## src/rtl/imm_encoder.sv

```systemverilog
// Two-stage RISC-V immediate encoder: scatters an immediate into the fields of a
// base instruction word for formats I/Iu/S/B/Bu/U/J, with range and alignment checks.
`timescale 1ns/1ps

package Imm_pkg;
  typedef enum logic [2:0] {
    I  = 3'd0,
    Iu = 3'd1,
    S  = 3'd2,
    B  = 3'd3,
    Bu = 3'd4,
    U  = 3'd5,
    J  = 3'd6
  } IMM_t;
endpackage

module imm_encoder (
  input  logic        clk,
  input  logic        rst,
  input  logic        in_valid,
  output logic        in_ready,
  input  logic [2:0]  in_type,
  input  logic [31:0] in_imm,
  input  logic [31:0] in_base,
  output logic        out_valid,
  input  logic        out_ready,
  output logic [31:0] out_instr,
  output logic [1:0]  out_err,
  output logic [7:0]  err_count
);

  // Handshake: a transfer happens on a rising edge where valid and ready are both
  // high; the producer holds its payload stable while valid is high and ready is low.

  logic [31:0] mask_c, fields_c, mask_eff, fields_eff;
  logic        range_bad, align_bad, illegal;
  logic [1:0]  err_c;

  always_comb begin
    mask_c    = '0;
    fields_c  = '0;
    range_bad = 1'b0;
    align_bad = 1'b0;
    illegal   = 1'b0;
    case (Imm_pkg::IMM_t'(in_type))
      Imm_pkg::I: begin
        mask_c    = 32'hFFF0_0000;
        fields_c  = {in_imm[11:0], 20'd0};
        range_bad = !((&in_imm[31:11]) || (~|in_imm[31:11]));
      end
      Imm_pkg::Iu: begin
        mask_c    = 32'hFFF0_0000;
        fields_c  = {in_imm[11:0], 20'd0};
        range_bad = |in_imm[31:12];
      end
      Imm_pkg::S: begin
        mask_c    = 32'hFE00_0F80;
        fields_c  = {in_imm[11:5], 13'd0, in_imm[4:0], 7'd0};
        range_bad = !((&in_imm[31:11]) || (~|in_imm[31:11]));
      end
      Imm_pkg::B: begin
        mask_c    = 32'hFE00_0F80;
        fields_c  = {in_imm[12], in_imm[10:5], 13'd0, in_imm[4:1], in_imm[11], 7'd0};
        range_bad = !((&in_imm[31:12]) || (~|in_imm[31:12]));
        align_bad = in_imm[0];
      end
      Imm_pkg::Bu: begin
        mask_c    = 32'hFE00_0F80;
        fields_c  = {in_imm[12], in_imm[10:5], 13'd0, in_imm[4:1], in_imm[11], 7'd0};
        range_bad = |in_imm[31:13];
        align_bad = in_imm[0];
      end
      Imm_pkg::U: begin
        mask_c    = 32'hFFFF_F000;
        fields_c  = {in_imm[31:12], 12'd0};
        align_bad = |in_imm[11:0];
      end
      Imm_pkg::J: begin
        mask_c    = 32'hFFFF_F000;
        fields_c  = {in_imm[20], in_imm[10:1], in_imm[11], in_imm[19:12], 12'd0};
        range_bad = !((&in_imm[31:20]) || (~|in_imm[31:20]));
        align_bad = in_imm[0];
      end
      default: illegal = 1'b1;
    endcase
  end

  // Illegal type outranks misalignment, which outranks range.
  assign err_c      = illegal ? 2'd3 : align_bad ? 2'd2 : range_bad ? 2'd1 : 2'd0;
  // A zero mask and zero fields make the merge return the base word untouched.
  assign mask_eff   = (err_c == 2'd0) ? mask_c : '0;
  assign fields_eff = (err_c == 2'd0) ? fields_c : '0;

  logic        s1_valid_q, s1_valid_d;
  logic [31:0] s1_base_q, s1_base_d;
  logic [31:0] s1_mask_q, s1_mask_d;
  logic [31:0] s1_fields_q, s1_fields_d;
  logic [1:0]  s1_err_q, s1_err_d;
  logic        s2_valid_q, s2_valid_d;
  logic [31:0] s2_instr_q, s2_instr_d;
  logic [1:0]  s2_err_q, s2_err_d;
  logic [7:0]  err_count_q, err_count_d;
  logic        s2_load, in_fire, out_fire;

  assign s2_load  = s1_valid_q & (~s2_valid_q | out_ready);
  assign in_ready = ~s1_valid_q | s2_load;
  assign in_fire  = in_valid & in_ready;
  assign out_fire = s2_valid_q & out_ready;

  always_comb begin
    s1_valid_d  = s1_valid_q;
    s1_base_d   = s1_base_q;
    s1_mask_d   = s1_mask_q;
    s1_fields_d = s1_fields_q;
    s1_err_d    = s1_err_q;
    s2_valid_d  = s2_valid_q;
    s2_instr_d  = s2_instr_q;
    s2_err_d    = s2_err_q;
    err_count_d = err_count_q;
    if (in_fire) begin
      s1_valid_d  = 1'b1;
      s1_base_d   = in_base;
      s1_mask_d   = mask_eff;
      s1_fields_d = fields_eff;
      s1_err_d    = err_c;
    end else if (s2_load) begin
      s1_valid_d = 1'b0;
    end
    if (s2_load) begin
      s2_valid_d = 1'b1;
      s2_instr_d = (s1_base_q & ~s1_mask_q) | s1_fields_q;
      s2_err_d   = s1_err_q;
    end else if (out_ready) begin
      s2_valid_d = 1'b0;
    end
    if (out_fire && (s2_err_q != 2'd0) && (err_count_q != 8'hFF)) begin
      err_count_d = err_count_q + 8'd1;
    end
  end

  always_ff @(posedge clk or posedge rst) begin
    if (rst) begin
      s1_valid_q  <= 1'b0;
      s1_base_q   <= '0;
      s1_mask_q   <= '0;
      s1_fields_q <= '0;
      s1_err_q    <= '0;
      s2_valid_q  <= 1'b0;
      s2_instr_q  <= '0;
      s2_err_q    <= '0;
      err_count_q <= '0;
    end else begin
      s1_valid_q  <= s1_valid_d;
      s1_base_q   <= s1_base_d;
      s1_mask_q   <= s1_mask_d;
      s1_fields_q <= s1_fields_d;
      s1_err_q    <= s1_err_d;
      s2_valid_q  <= s2_valid_d;
      s2_instr_q  <= s2_instr_d;
      s2_err_q    <= s2_err_d;
      err_count_q <= err_count_d;
    end
  end

  assign out_valid = s2_valid_q;
  assign out_instr = s2_instr_q;
  assign out_err   = s2_err_q;
  assign err_count = err_count_q;

endmodule

```

## config.mk

```make
export PLATFORM = ihp-sg13g2
export DESIGN_NAME = imm_encoder
export DESIGN_NICKNAME = d
export VERILOG_FILES = /design/src/rtl/imm_encoder.sv
export SDC_FILE = /design/constraint.sdc
export NUM_CORES = 1
export LEC_CHECK = 0
export BUFFER_PORTS_ARGS = -buffer_cell sg13g2_buf_2
export CAP_MARGIN = 20
export CELL_PAD_IN_SITES_DETAIL_PLACEMENT = 1
export CELL_PAD_IN_SITES_GLOBAL_PLACEMENT = 1
export CORE_MARGIN = 20
export CORE_UTILIZATION = 27
export DETAILED_ROUTE_END_ITERATION = 10
export PLACE_DENSITY = 0.64
export SYNTH_ARGS = -nofsm -noshare
export SYNTH_HDL_FRONTEND = slang
export SYNTH_SLANG_ARGS = --single-unit
```

## constraint.sdc

```tcl
create_clock -name clk -period 2.8 [get_ports clk]
set_input_delay 0.42 -clock clk [delete_from_list [all_inputs] [get_ports clk]]
set_output_delay 0.42 -clock clk [all_outputs]
set_load 0.01 [all_outputs]
```

## Word-level counts from Yosys, hierarchy flattened

Cells that the tools add are included.

| operators by class | value |
|---|---|
| add/subtract/negate cells | 1 |
| eq/ne operators | 7 |
| muxes and demuxes | 13 |
| bitwise operators | 10 |
| reductions and logical operators | 31 |

Operators with widths:

| kind | count |
|---|---|
| $pmux 32 s5 | 1 |
| $pmux 32 s3 | 1 |
| $mux 32 | 2 |
| $and 32x32->32 | 1 |
| $not 32->32 | 1 |
| $or 32x32->32 | 1 |
| $reduce_or 12->1 | 2 |
| $reduce_and 21->1 | 1 |
| $reduce_or 21->1 | 1 |
| $reduce_and 20->1 | 1 |
| $reduce_or 20->1 | 1 |
| $reduce_or 19->1 | 1 |
| $reduce_and 12->1 | 1 |
| $eq 3x3->1 const B | 3 |
| $add 8x1->8 const B | 1 |
| $ne 8x8->1 const B | 1 |
| $reduce_or 2->1 | 4 |
| $reduce_or 7->1 | 1 |
| $eq 3x2->1 const B | 2 |
| $logic_not 1->1 | 6 |
| $reduce_bool 2->1 | 3 |
| $reduce_or 3->1 | 2 |
| $mux 1 | 5 |
| $pmux 1 s5 | 1 |
| other kinds (10) | 18 |

| word-level totals | value |
|---|---|
| register bits | 142 |
| bits of input ports | 71 |
| output and inout bits | 44 |
| logic and storage cells | 71 |

## Depth between registers and ports, before layout

Gate-level depths: netlist of run 1.

| logic depth | value |
|---|---|
| depth after elaboration | 10 |
| mapped depth | 9 |

## Worst setup path before layout of run 1

No wires, ideal clock.

| timing path | value |
|---|---|
| path type | input port to flip-flop |
| start point | input port in_imm[17] |
| end point | register s1_fields_q[25] |
| library setup time | 0.127 ns |
| arrival time | 1.383 ns |
| data required time | 2.673 ns |
| setup slack | 1.290 ns |
| stages on the path | 8 |
| buffers on the path | 2 |
| cell sequence | and4_2 -> nand3_1 -> o21ai_1 -> a221oi_1 -> buf_4 -> or4_1 -> buf_4 -> o21ai_1 |

| between the ends | value |
|---|---|
| word-level cells in the longest chain between the ends | 10 |
| elaborated cells between the ends (all ways) | 17 |
| classes of those cells | mux (5); reduce/logical (12) |

RTL lines:

| what | line | source |
|---|---|---|
| start: declaration | 23 | `input logic [31:0] in_imm,` |
| $reduce_or 21->1 / $reduce_or 20->1 (equally long branches) | n/a |  |
| $logic_not 1->1, on equally long branches | 49, 59, 64 |  |
| $logic_or 1x1->1, on equally long branches | 49, 59, 64 |  |
| $logic_not 1->1, on equally long branches | 49, 59, 64 |  |
| $pmux 1 s5 (*) | 45 | `case (Imm_pkg::IMM_t'(in_type))` |
| $mux 1 (*) | 89 | `assign err_c = illegal ? 2'd3 : align_bad ? 2'd2 : range_bad ? 2'd1 : 2'd0;` |
| $mux 2 (*) (2 in a row) | 89 |  |
| $logic_not 2->1 (*) | 92 | `assign fields_eff = (err_c == 2'd0) ? fields_c : '0;` |
| $mux 32 (*) | 92 |  |
| end signal: assignment | 156 | `s1_fields_q <= s1_fields_d;` |
| end: declaration | 97 | `logic [31:0] s1_fields_q, s1_fields_d;` |

Mark *: on every way between the ends. The rest lies on a longest branch, timed or not.
A chain may end at the register's enable or synchronous reset.

## Worst setup path after layout of run 1

| timing path | value |
|---|---|
| start point | input port in_type[2] |
| end point | register s1_fields_q[29] |

| between the ends | value |
|---|---|
| word-level cells in the longest chain between the ends | 8 |
| elaborated cells between the ends (all ways) | 20 |
| classes of those cells | eq/ne (6); mux (7); reduce/logical (7) |

RTL lines:

| what | line | source |
|---|---|---|
| start: declaration | 22 | `input logic [2:0] in_type,` |
| $eq 3x2->1 / $logic_not 3->1 (equally long branches) | 45 |  |
| $reduce_or 2->1 (no source line) | n/a |  |
| $pmux 1 s5 | 45 |  |
| $mux 1 | 89 |  |
| $mux 2 (2 in a row) | 89 |  |
| $logic_not 2->1 | 92 |  |
| $mux 32 (*) | 92 |  |

Marked as above.

==> results of run 1 <==
## sequential cells by signal, summed over array words and instances (netlist names)
signal       cells
err_count        8
out_err          2
out_instr       32
out_valid        1
s1_base_q       32
s1_err_q         2
s1_fields_q     25
s1_mask_q        4
s1_valid_q       1
## power by group
part,total (mW),switching (mW),internal [mW]
Combinational,0.499,0.259,0.241
Clock,1.29,0.432,0.860
Sequential,2.48,0.102,2.37
Total,4.27,0.793,3.47
## worst max path at each step
stage	start	endpoint	slack (ps)	depth (start not counted)
3_3_place_gp	in_type[2]	s1_fields_q[25]$_DFFE_PP0P_	940	8
5_1_grt	in_type[2]	s1_fields_q[25]$_DFFE_PP0P_	1010	9
3_5_place_dp	in_type[2]	s1_fields_q[25]$_DFFE_PP0P_	830	9
2_1_floorplan	rst	err_count[0]$_DFFE_PP0P_	330	1
6_report	in_type[2]	s1_fields_q[29]$_DFFE_PP0P_	1100	9
4_1_cts	in_type[2]	s1_fields_q[25]$_DFFE_PP0P_	1140	9
## synth_stat cells (all sizes together)
library cell / count / area share [%]
a21o: 15 / 2.1
a21oi: 40 / 4.1
a221oi: 1 / 0.16
a22oi: 8 / 0.97
and2: 15 / 1.5
and4: 3 / 0.51
buf: 25 / 3.3
dfrbpq: 107 / 59
dlygate4sd1: 1 / 0.16
inv: 14 / 1.1
mux2: 41 / 8.3
nand2: 61 / 5.0
nand2b: 4 / 0.41
nand3: 8 / 0.81
nand3b: 3 / 0.43
nand4: 5 / 0.61
nor2: 14 / 1.1
nor2b: 4 / 0.41
nor3: 12 / 1.4
nor4: 9 / 1.6
o21ai: 54 / 5.5
or2: 2 / 0.20
or3: 1 / 0.14
or4: 1 / 0.16
xnor2: 5 / 0.81
xor2: 1 / 0.16
## area by class of cell
| type | count | area [um2] | share of cell area, % |
|---|---|---|---|
| clock buffers | 17 | 749 | 6.98 |
| clock inverters | 5 | 27.2 | 0.253 |
| inverters | 14 | 102 | 0.946 |
| multi-input cells | 307 | 3260 | 30.3 |
| flip-flops and latches | 107 | 5240 | 48.8 |
| repair buffers | 159 | 1360 | 12.7 |
## per-stage QoR
stage          hold WS [ps]  instance area (um2)  util (%)
5_1_grt                 292                10700      33.3
3_3_place_gp            273                 9970      30.9
6_report                283                10700      33.3
2_1_floorplan           262                 8910         -
3_5_place_dp            280                 9970      30.9
4_1_cts                 289                10700      33.3
## worst max-delay path: stages
cell and delay [ps]:
sg13g2_buf_2 80, sg13g2_buf_1 210, sg13g2_nand3b_1 160, sg13g2_o21ai_1 60, sg13g2_a22oi_1 100, sg13g2_a221oi_1 320, sg13g2_or4_1 220, sg13g2_buf_1 170
sg13g2_o21ai_1 110
## cell families (layout without fill, tap and decap cells)
kind of cell	count (synthesis)	after routing	synth area share [%]
AND/OR/NAND/NOR	142	142	14.3
multiplexers	41	41	8.35
AO/OA/AOI/OAI	118	118	12.9
buffers and inverters	40	195	4.64
XOR/XNOR	6	6	0.977
flip-flops	107	107	58.8
## routing by layer
metal   wire length [um]  GRT usage (%)  part of all wire, %  up-vias
Metal5                 0              0                    0        -
Metal4               238          0.126                  1.2        0
Metal3              8960           8.72                   44       18
Metal2             11400           14.4                   55     1795
Metal1                 -              -                    -     1979
==> impl_metrics.json, run 1 <==
{
  "ys.warnings.count": 1,
  "portBuffers": 114,
  "p_per_area_nw_per_um2": 397,
  "r2r_end": "s1_fields_q[8]$_DFFE_PP0P_",
  "area_delta_synth_final_pct": 20.5,
  "clkSlewWorstSetupHoldPaths_ps": 30,
  "count_of_inserted_tapcells": 0,
  "grt_first_pass_wirelength_mm": 31.0,
  "clock_skew_ps": 4.13,
  "postSynthCellCount": 454,
  "max_clock_freq_mhz": 589,
  "synthesis.area_um2": 8910,
  "crit_path_max_fanout": 8,
  "r2r-start": "out_valid$_DFFE_PP0P_",
  "endpoint_kind": "flip-flop",
  "status": "finished, violations left",
  "dr.first_iter.drc_count": 127,
  "mappedNetlistNets": 525,
  "cp.arrival_ps": 1870,
  "filler_cell_count": 2241,
  "detailed_place_hpwl_mm": 17.0,
  "max-cap-violations": 0,
  "rows": 47,
  "slew_violations": 0,
  "violations": "fanout limit",
  "layout_common_cells": "116 x sg13g2_buf_2, 107 x sg13g2_dfrbpq_1, 60 x sg13g2_nand2_1",
  "cts.repair_timing.setup_buffer_count": 0,
  "synth-seq-cells": 107,
  "grt_max_degree": 17,
  "route.final.wire_length_mm": 20.6,
  "yosys.cell_types.count": 36,
  "route.antenna.remaining_nets": 0,
  "worst_path_required_ps": 2970,
  "cts-hold-fix-buffers": 0,
  "drt-wirelength-per-cell_um": 33.8,
  "worst-r2r-setup-slack_ps": 1330,
  "count_of_non_filler_cells_in_the_finished_layout": 609,
  "clk_path_buf_depth": 2,
  "dr_total_vias": 3792,
  "finalHoldViolations": 0,
  "fp.dieArea_um2": 49200,
  "clkLatencyLatePin_ps": 290,
  "top_level_ports": 115,
  "global_route_usage_over_all_layers_pct": 5.66,
  "cts_root_cell": "sg13g2_buf_8",
  "hold_path_startpoint": "out_instr[22]$_DFFE_PP0P_",
  "core_region_area_um2": 32200,
  "min_period_over_period_pct": 60.6,
  "startpoint_type": "primary input",
  "rsz0062_at_grt": "no",
  "antennaDiodeCount": 0,
  "layout.nets": 677,
  "synth.avg_cell_area_um2": 19.6,
  "cts_tree": "built",
  "die_h_um": 222,
  "r2r.worst_path.cells": 7,
  "number_of_global_route_vias_before_repair": 4241,
  "ir_worst_vdd_v": 0.00318,
  "grt_antenna_before_repair": 0,
  "gp_routability_congestion": 0.506,
  "seq_area_frac_synth_pct": 58.8,
  "min_to": "out_instr[22]$_DFFE_PP0P_",
  "number_of_detailed_route_iterations_in_the_first_pass": 4,
  "detailedPlace.worstSlack_ps": 826,
  "number_of_buffers_created_by_cts": 17,
  "die_x_um": 222,
  "timing.final.ws_setup_ps": 1100,
  "vias_per_cell": 6.23,
  "cts.repair.resized": 0,
  "hold_depth": 2,
  "detail_route.drc_violations": 0,
  "fanout_violations": 1,
  "finalSetupViolations": 0,
  "slew-limit-headroom_pct": 82.1,
  "tns_ps": 0,
  "timing.final.crit_period_ps": 1700,
  "starting_density_pct": 27.7,
  "leakagePower_nw": 1360,
  "dpl.cell_count": 587,
  "clock_sink_count": 107,
  "clock_tree.htree_level_count": 4,
  "min-delay-path-class": "flip-flop to flip-flop",
  "drive_gt1_share_pct": 23.6,
  "final_common_cell": "sg13g2_buf_2",
  "max_slew.worst_pin.slew_ps": 450,
  "p_total_mw": 4.27,
  "path_class": "primary input to flip-flop",
  "overflow": 0
}
Power figures use the tool's default switching activity.
==> run 2: changes to the inputs <==
Clock period 2.8 ns to 1.75 ns, I/O delays scaled along.
==> run 2 against run 1 <==
Setup slack got worse by 710 ps. Critical endpoint is now s1_fields_q[8]$_DFFE_PP0P_. Critical path type unchanged. Wire length increased by 0.21%. Cell area rose by 1.1%. Global-route usage about the same. The flow still finishes with violations (fanout limit). Sequential cell count did not move. Clock skew decreased by 1.1 ps.
==> impl_metrics.json, run 2 (same netlist as run 1, synthesis figures left out) <==
{
  "status": "finished, violations left",
  "violations": "fanout limit",
  "cts_root_cell": "sg13g2_buf_8",
  "pwr-share-clk_pct": 30.3,
  "max_slew.worst_pin.slew_ps": 270,
  "clk_path_buf_depth": 2,
  "overflow": 0,
  "crit_path_max_fanout": 5,
  "wirelength_metal2_mm": 11.3,
  "core_region_area_um2": 32200,
  "number_of_global_route_vias_before_repair": 4317,
  "startpoint_type": "primary input",
  "critical-path-max-stage-delay_ps": 270,
  "p_per_area_nw_per_um2": 629,
  "max_clock_freq_mhz": 734,
  "antennaDiodeCount": 0,
  "dr_total_vias": 3835,
  "gp_routability_congestion": 0.504,
  "leakagePower_nw": 1350,
  "power_frac_comb_pct": 11.8,
  "timing.final.crit_period_ps": 1360,
  "clkLatencyLatePin_ps": 300,
  "fanout_violations": 1,
  "layout.nets": 691,
  "top_level_ports": 115,
  "seqPwrFrac_pct": 57.8,
  "rows": 47,
  "net-switching-power_mw": 1.27,
  "detail_route.drc_violations": 0,
  "slew_violations": 0,
  "finalHoldViolations": 0,
  "power.internal_mw": 5.57,
  "route.final.wire_length_mm": 20.6,
  "grt_max_degree": 17,
  "filler_cell_count": 2256,
  "fp.dieArea_um2": 49200,
  "cts.repair.resized": 0,
  "die_x_um": 222,
  "final_common_cell": "sg13g2_buf_2",
  "route.antenna.remaining_nets": 0,
  "cts-hold-fix-buffers": 0,
  "clock_tree.htree_level_count": 4,
  "drt-wirelength-per-cell_um": 33.1,
  "clkSlewWorstSetupHoldPaths_ps": 30,
  "number_of_detailed_route_iterations_in_the_first_pass": 4,
  "worst_path_required_ps": 1930,
  "min_period_over_period_pct": 77.8,
  "clock_sink_count": 107,
  "grt_first_pass_wirelength_mm": 31.0,
  "grt_antenna_before_repair": 0,
  "critical_path.slowest_cell": "sg13g2_nor4_2",
  "clock_skew_ps": 3.02,
  "swShare_pct": 18.5,
  "drive_gt1_share_pct": 23.9,
  "path_class": "primary input to flip-flop",
  "cp.arrival_ps": 1540,
  "min-delay-path-class": "primary input to flip-flop",
  "vias_per_cell": 6.16,
  "cts_tree": "built",
  "whs_ps": 143,
  "count_of_inserted_tapcells": 0,
  "number_of_buffers_created_by_cts": 17,
  "max-cap-violations": 0,
  "slew-limit-headroom_pct": 89.2,
  "rsz0062_at_grt": "no",
  "dr_wl_metal4_um": 242,
  "detailed_place_hpwl_mm": 17.0,
  "portBuffers": 114,
  "cts.repair_timing.setup_buffer_count": 0,
  "area_delta_synth_final_pct": 21.8,
  "starting_density_pct": 27.7,
  "ir_worst_vdd_v": 0.00784,
  "dr.first_iter.drc_count": 153,
  "route.metal3.wl_mm": 9.08,
  "tns_ps": 0,
  "global_route_usage_over_all_layers_pct": 5.66,
  "finalSetupViolations": 0,
  "final_util_pct": 33.7,
  "layout_common_cells": "119 x sg13g2_buf_2, 107 x sg13g2_dfrbpq_1, 60 x sg13g2_nand2_1",
  "endpoint_kind": "flip-flop",
  "worstPathCellList": "buf_2 > nand4_1 > or3_1 > o21ai_1 > a221oi_1 > buf_1 > nor4_2 > a21o_1",
  "die_h_um": 222
}
==> run 2: through the flow <==
step	total power [mW]	setup slack, ps	std cells	area, um2
3_3_place_gp	4.79	107	599	10100
5_1_grt	7.10	272	623	10900
6_report	6.83	388	623	10900
3_5_place_dp	4.81	86.8	601	10100
4_1_cts	6.92	397	623	10900
2_1_floorplan	4.38	343	454	8920
==> run 2: layer usage <==
layer | vias to the layer above | global-route usage, % | part of all wire, %
Metal3 | 21 | 8.84 | 44
Metal5 | - | 0 | 0
Metal1 | 2018 | - | -
Metal4 | 0 | 0.135 | 1.2
Metal2 | 1796 | 14.2 | 55
==> run 2: critical path: cells and delay by family <==
kind,cells,cell delay (ps)
buffers and inverters,2,210
AND/OR/NAND/NOR,3,620
AO/OA/AOI/OAI,3,440
==> run 2: path summary, 6_finish.rpt <==
check                                          startpoint                          to  slack [ps]  cells past startpoint
worst max-delay path                           in_imm[23]  s1_fields_q[8]$_DFFE_PP0P_         390                      8
worst min-delay path                             in_valid      s1_valid_q$_DFFE_PP0P_         140                      2
worst max register to register      out_valid$_DFFE_PP0P_    s1_base_q[4]$_DFFE_PP0P_         450                      5
worst min register to register  out_instr[28]$_DFFE_PP0P_   out_instr[28]$_DFFE_PP0P_         280                      2
max in group asynchronous                             rst   s1_base_q[13]$_DFFE_PP0P_         680                      6
min in group asynchronous                             rst  s1_fields_q[8]$_DFFE_PP0P_         260                      2
==> run 2: power groups by stage <==
stage          Combinational, mW  Sequential, mW  Clock, mW
2_1_floorplan              0.389            4.00          0
3_3_place_gp               0.815            3.97          0
3_5_place_dp               0.830            3.99          0
4_1_cts                    0.835            3.96       2.12
5_1_grt                    0.904            3.99       2.21
6_report                   0.809            3.95       2.07
==> run 2: area by class of cell <==
class                      instances  area [um2]  area share, %
clock buffer                      17         749           6.90
clock inverter                     5        27.2          0.251
inverter                          14         103          0.952
multi-input combinational        307        3260           30.0
sequential                       107        5240           48.3
timing repair buffer             173        1480           13.6
==> run 3: changes to the inputs <==
Settings changed: ABC_AREA set to 1.
Clock period 1.75 ns to 1.4 ns, I/O delays scaled along.
==> run 3 against run 2 <==
The flow still finishes with violations (fanout limit). Sequential power up 30%. Synthesized cell count grew 5.1%. Cell area shrank 0.54%. Wire length up 1.1%. Highest routed layer unchanged. Die area decreased by 1.8%. Final cell count up 3.7%. Total power up 33%. Clock skew about the same. First-iteration DRC count increased by 35%.
==> impl_metrics.json, run 3 <==
{
  "max_clock_freq_mhz": 815,
  "layout_common_cells": "124 x sg13g2_buf_2, 110 x sg13g2_nand2_1, 107 x sg13g2_dfrbpq_1",
  "tns_ps": 0,
  "cts_tree": "built",
  "die_x_um": 220,
  "grt_antenna_before_repair": 0,
  "antennaDiodeCount": 0,
  "synth.avg_cell_area_um2": 18.3,
  "path_class": "flip-flop to flip-flop",
  "drt-wirelength-per-cell_um": 32.3,
  "cts-hold-fix-buffers": 0,
  "endpoint_kind": "flip-flop",
  "final_common_cell": "sg13g2_buf_2",
  "r2r-start": "err_count[1]$_DFFE_PP0P_",
  "detailedPlace.worstSlack_ps": 50.0,
  "worst_path_required_ps": 1580,
  "gp_routability_congestion": 0.515,
  "netlist.area_leader.share_pct": 60.1,
  "status": "finished, violations left",
  "fp.dieArea_um2": 48300,
  "mappedNetlistNets": 548,
  "number_of_global_route_vias_before_repair": 4281,
  "count_of_inserted_tapcells": 0,
  "dr.first_iter.drc_count": 206,
  "clkSlewWorstSetupHoldPaths_ps": 30,
  "min-delay-path-class": "primary input to flip-flop",
  "clk_path_buf_depth": 2,
  "seq_area_frac_synth_pct": 60.1,
  "crit_path_max_fanout": 5,
  "startpoint_type": "flip-flop",
  "number_of_buffers_created_by_cts": 17,
  "synth_top_cell_by_area": "sg13g2_dfrbpq_1",
  "core_region_area_um2": 31200,
  "yosys.cell_types.count": 27,
  "overflow": 0,
  "ff_latch_area_um2": 5240,
  "detail_route.drc_violations": 0,
  "rsz0062_at_grt": "no",
  "p_per_area_nw_per_um2": 839,
  "dpl.cell_count": 624,
  "synth.most_common_cell": "sg13g2_nand2_1",
  "synth-seq-cells": 107,
  "drive_gt1_share_pct": 24.9,
  "rows": 46,
  "timing.final.crit_period_ps": 1230,
  "slew-limit-headroom_pct": 90.4,
  "grt_first_pass_wirelength_mm": 31.1,
  "timing.final.ws_setup_ps": 173,
  "ys_top_cells_by_count": "110 x sg13g2_nand2_1, 107 x sg13g2_dfrbpq_1, 47 x sg13g2_o21ai_1",
  "fanout_violations": 1,
  "die_h_um": 220,
  "max-cap-violations": 0,
  "synth_top_cells_by_area": "sg13g2_dfrbpq_1 60%, sg13g2_nand2_1 9.2%, sg13g2_mux2_1 8.1%",
  "ys.warnings.count": 1,
  "hold_path_startpoint": "in_imm[19]",
  "clkLatencyLatePin_ps": 290,
  "finalSetupViolations": 0,
  "number_of_detailed_route_iterations_in_the_first_pass": 4,
  "grt_max_degree": 17,
  "max_slew.worst_pin.slew_ps": 240,
  "route.antenna.remaining_nets": 0,
  "violations": "fanout limit",
  "slew_violations": 0,
  "cp.arrival_ps": 1410,
  "area_delta_synth_final_pct": 23.8,
  "crit_start": "err_count[1]$_DFFE_PP0P_",
  "ir_worst_vdd_v": 0.00755,
  "clock_skew_ps": 3.34,
  "starting_density_pct": 27.9,
  "portBuffers": 114,
  "detailed_place_hpwl_mm": 17.2,
  "clock_sink_count": 107,
  "synthesis.area_um2": 8720,
  "route.final.wire_length_mm": 20.8,
  "min_period_over_period_pct": 87.7,
  "filler_cell_count": 2175,
  "area_occupied_by_multi_input_gates_um2": 3110,
  "global_route_usage_over_all_layers_pct": 5.78,
  "vias_per_cell": 6.04,
  "final_util_pct": 34.6,
  "postSynthCellCount": 477,
  "finalHoldViolations": 0,
  "count_of_non_filler_cells_in_the_finished_layout": 646,
  "top_level_ports": 115,
  "synth-main-ff-cell": "sg13g2_dfrbpq_1",
  "placedInstanceArea_um2": 10000,
  "cts_root_cell": "sg13g2_buf_8",
  "clock_tree.htree_level_count": 4,
  "layout.nets": 714,
  "dr_total_vias": 3903,
  "finish.instance_area_um2": 10800,
  "leakagePower_nw": 1290
}
-- run 3: cell count changes after synthesis, sizes merged, moves of 7 or more --
cell / previous run / this run
a21o: 15 / 1
and2: 15 / 1
inv: 14 / 30
nand2: 61 / 114
nand4: 5 / 13
nor2: 14 / 31
nor3: 12 / 4
o21ai: 54 / 47
-- run 3: metal layers --
metal | up-vias | track usage [%] | routed length (um)
Metal1 | 2026 | - | -
Metal2 | 1852 | 15.2 | 12000
Metal3 | 25 | 8.58 | 8730
Metal4 | 0 | 0.0643 | 113
Metal5 | - | 0 | 0
-- run 3: worst paths after layout --
kind / slack, ps / depth (start not counted) / endpoint
max: 170 / 11 / err_count[5]$_DFFE_PP0P_
min: 100 / 3 / s1_fields_q[19]$_DFFE_PP0P_
max reg2reg: 170 / 11 / err_count[5]$_DFFE_PP0P_
min reg2reg: 290 / 2 / out_instr[23]$_DFFE_PP0P_
max in group asynchronous: 700 / 4 / s1_base_q[17]$_DFFE_PP0P_
min in group asynchronous: 190 / 2 / s1_base_q[8]$_DFFE_PP0P_
-- run 3: kinds of logic after synthesis --
family / Yosys count / share of synthesized area [%]
flip-flops: 107 / 60.1
AND/OR/NAND/NOR: 179 / 16.3
multiplexers: 39 / 8.11
buffers and inverters: 52 / 4.31
AO/OA/AOI/OAI: 95 / 10.4
XOR/XNOR: 5 / 0.832
-- run 3: final cells by class --
class | instances | area share, %
clock inverter | 5 | 0.252
sequential | 107 | 48.5
timing repair buffer | 169 | 13.9
inverter | 30 | 1.60
multi-input combinational | 318 | 28.8
clock buffer | 17 | 6.94
-- run 3: per-stage QoR --
step | power [mW] | hold WS, ps
2_1_floorplan | 5.82 | 268
3_3_place_gp | 6.49 | 280
3_5_place_dp | 6.55 | 282
4_1_cts | 9.17 | 89.2
5_1_grt | 9.43 | 71.8
6_report | 9.07 | 103
-- run 3: repair_timing --
item	in CTS	in global routing
resized for setup	0	1
endpoints found under the setup margin	0	2
setup buffers	0	0
hold endpoints to repair	0	0
-- run 3: where the power goes --
part	internal [mW]	switching (mW)
Combinational	0.624	0.702
Sequential	4.92	0.230
Clock	1.72	0.869
Total	7.26	1.80
-- run 3: critical path, cell delays in order, from the launching register on --
cell and delay [ps]:
sg13g2_dfrbpq_1 210, sg13g2_nand2_1 110, sg13g2_nor3_2 100, sg13g2_nand2_1 100, sg13g2_nor2b_1 100, sg13g2_nand2_1 60, sg13g2_inv_1 70, sg13g2_a21oi_2 120
sg13g2_inv_2 70, sg13g2_nor2_1 50, sg13g2_xnor2_1 90, sg13g2_inv_1 30
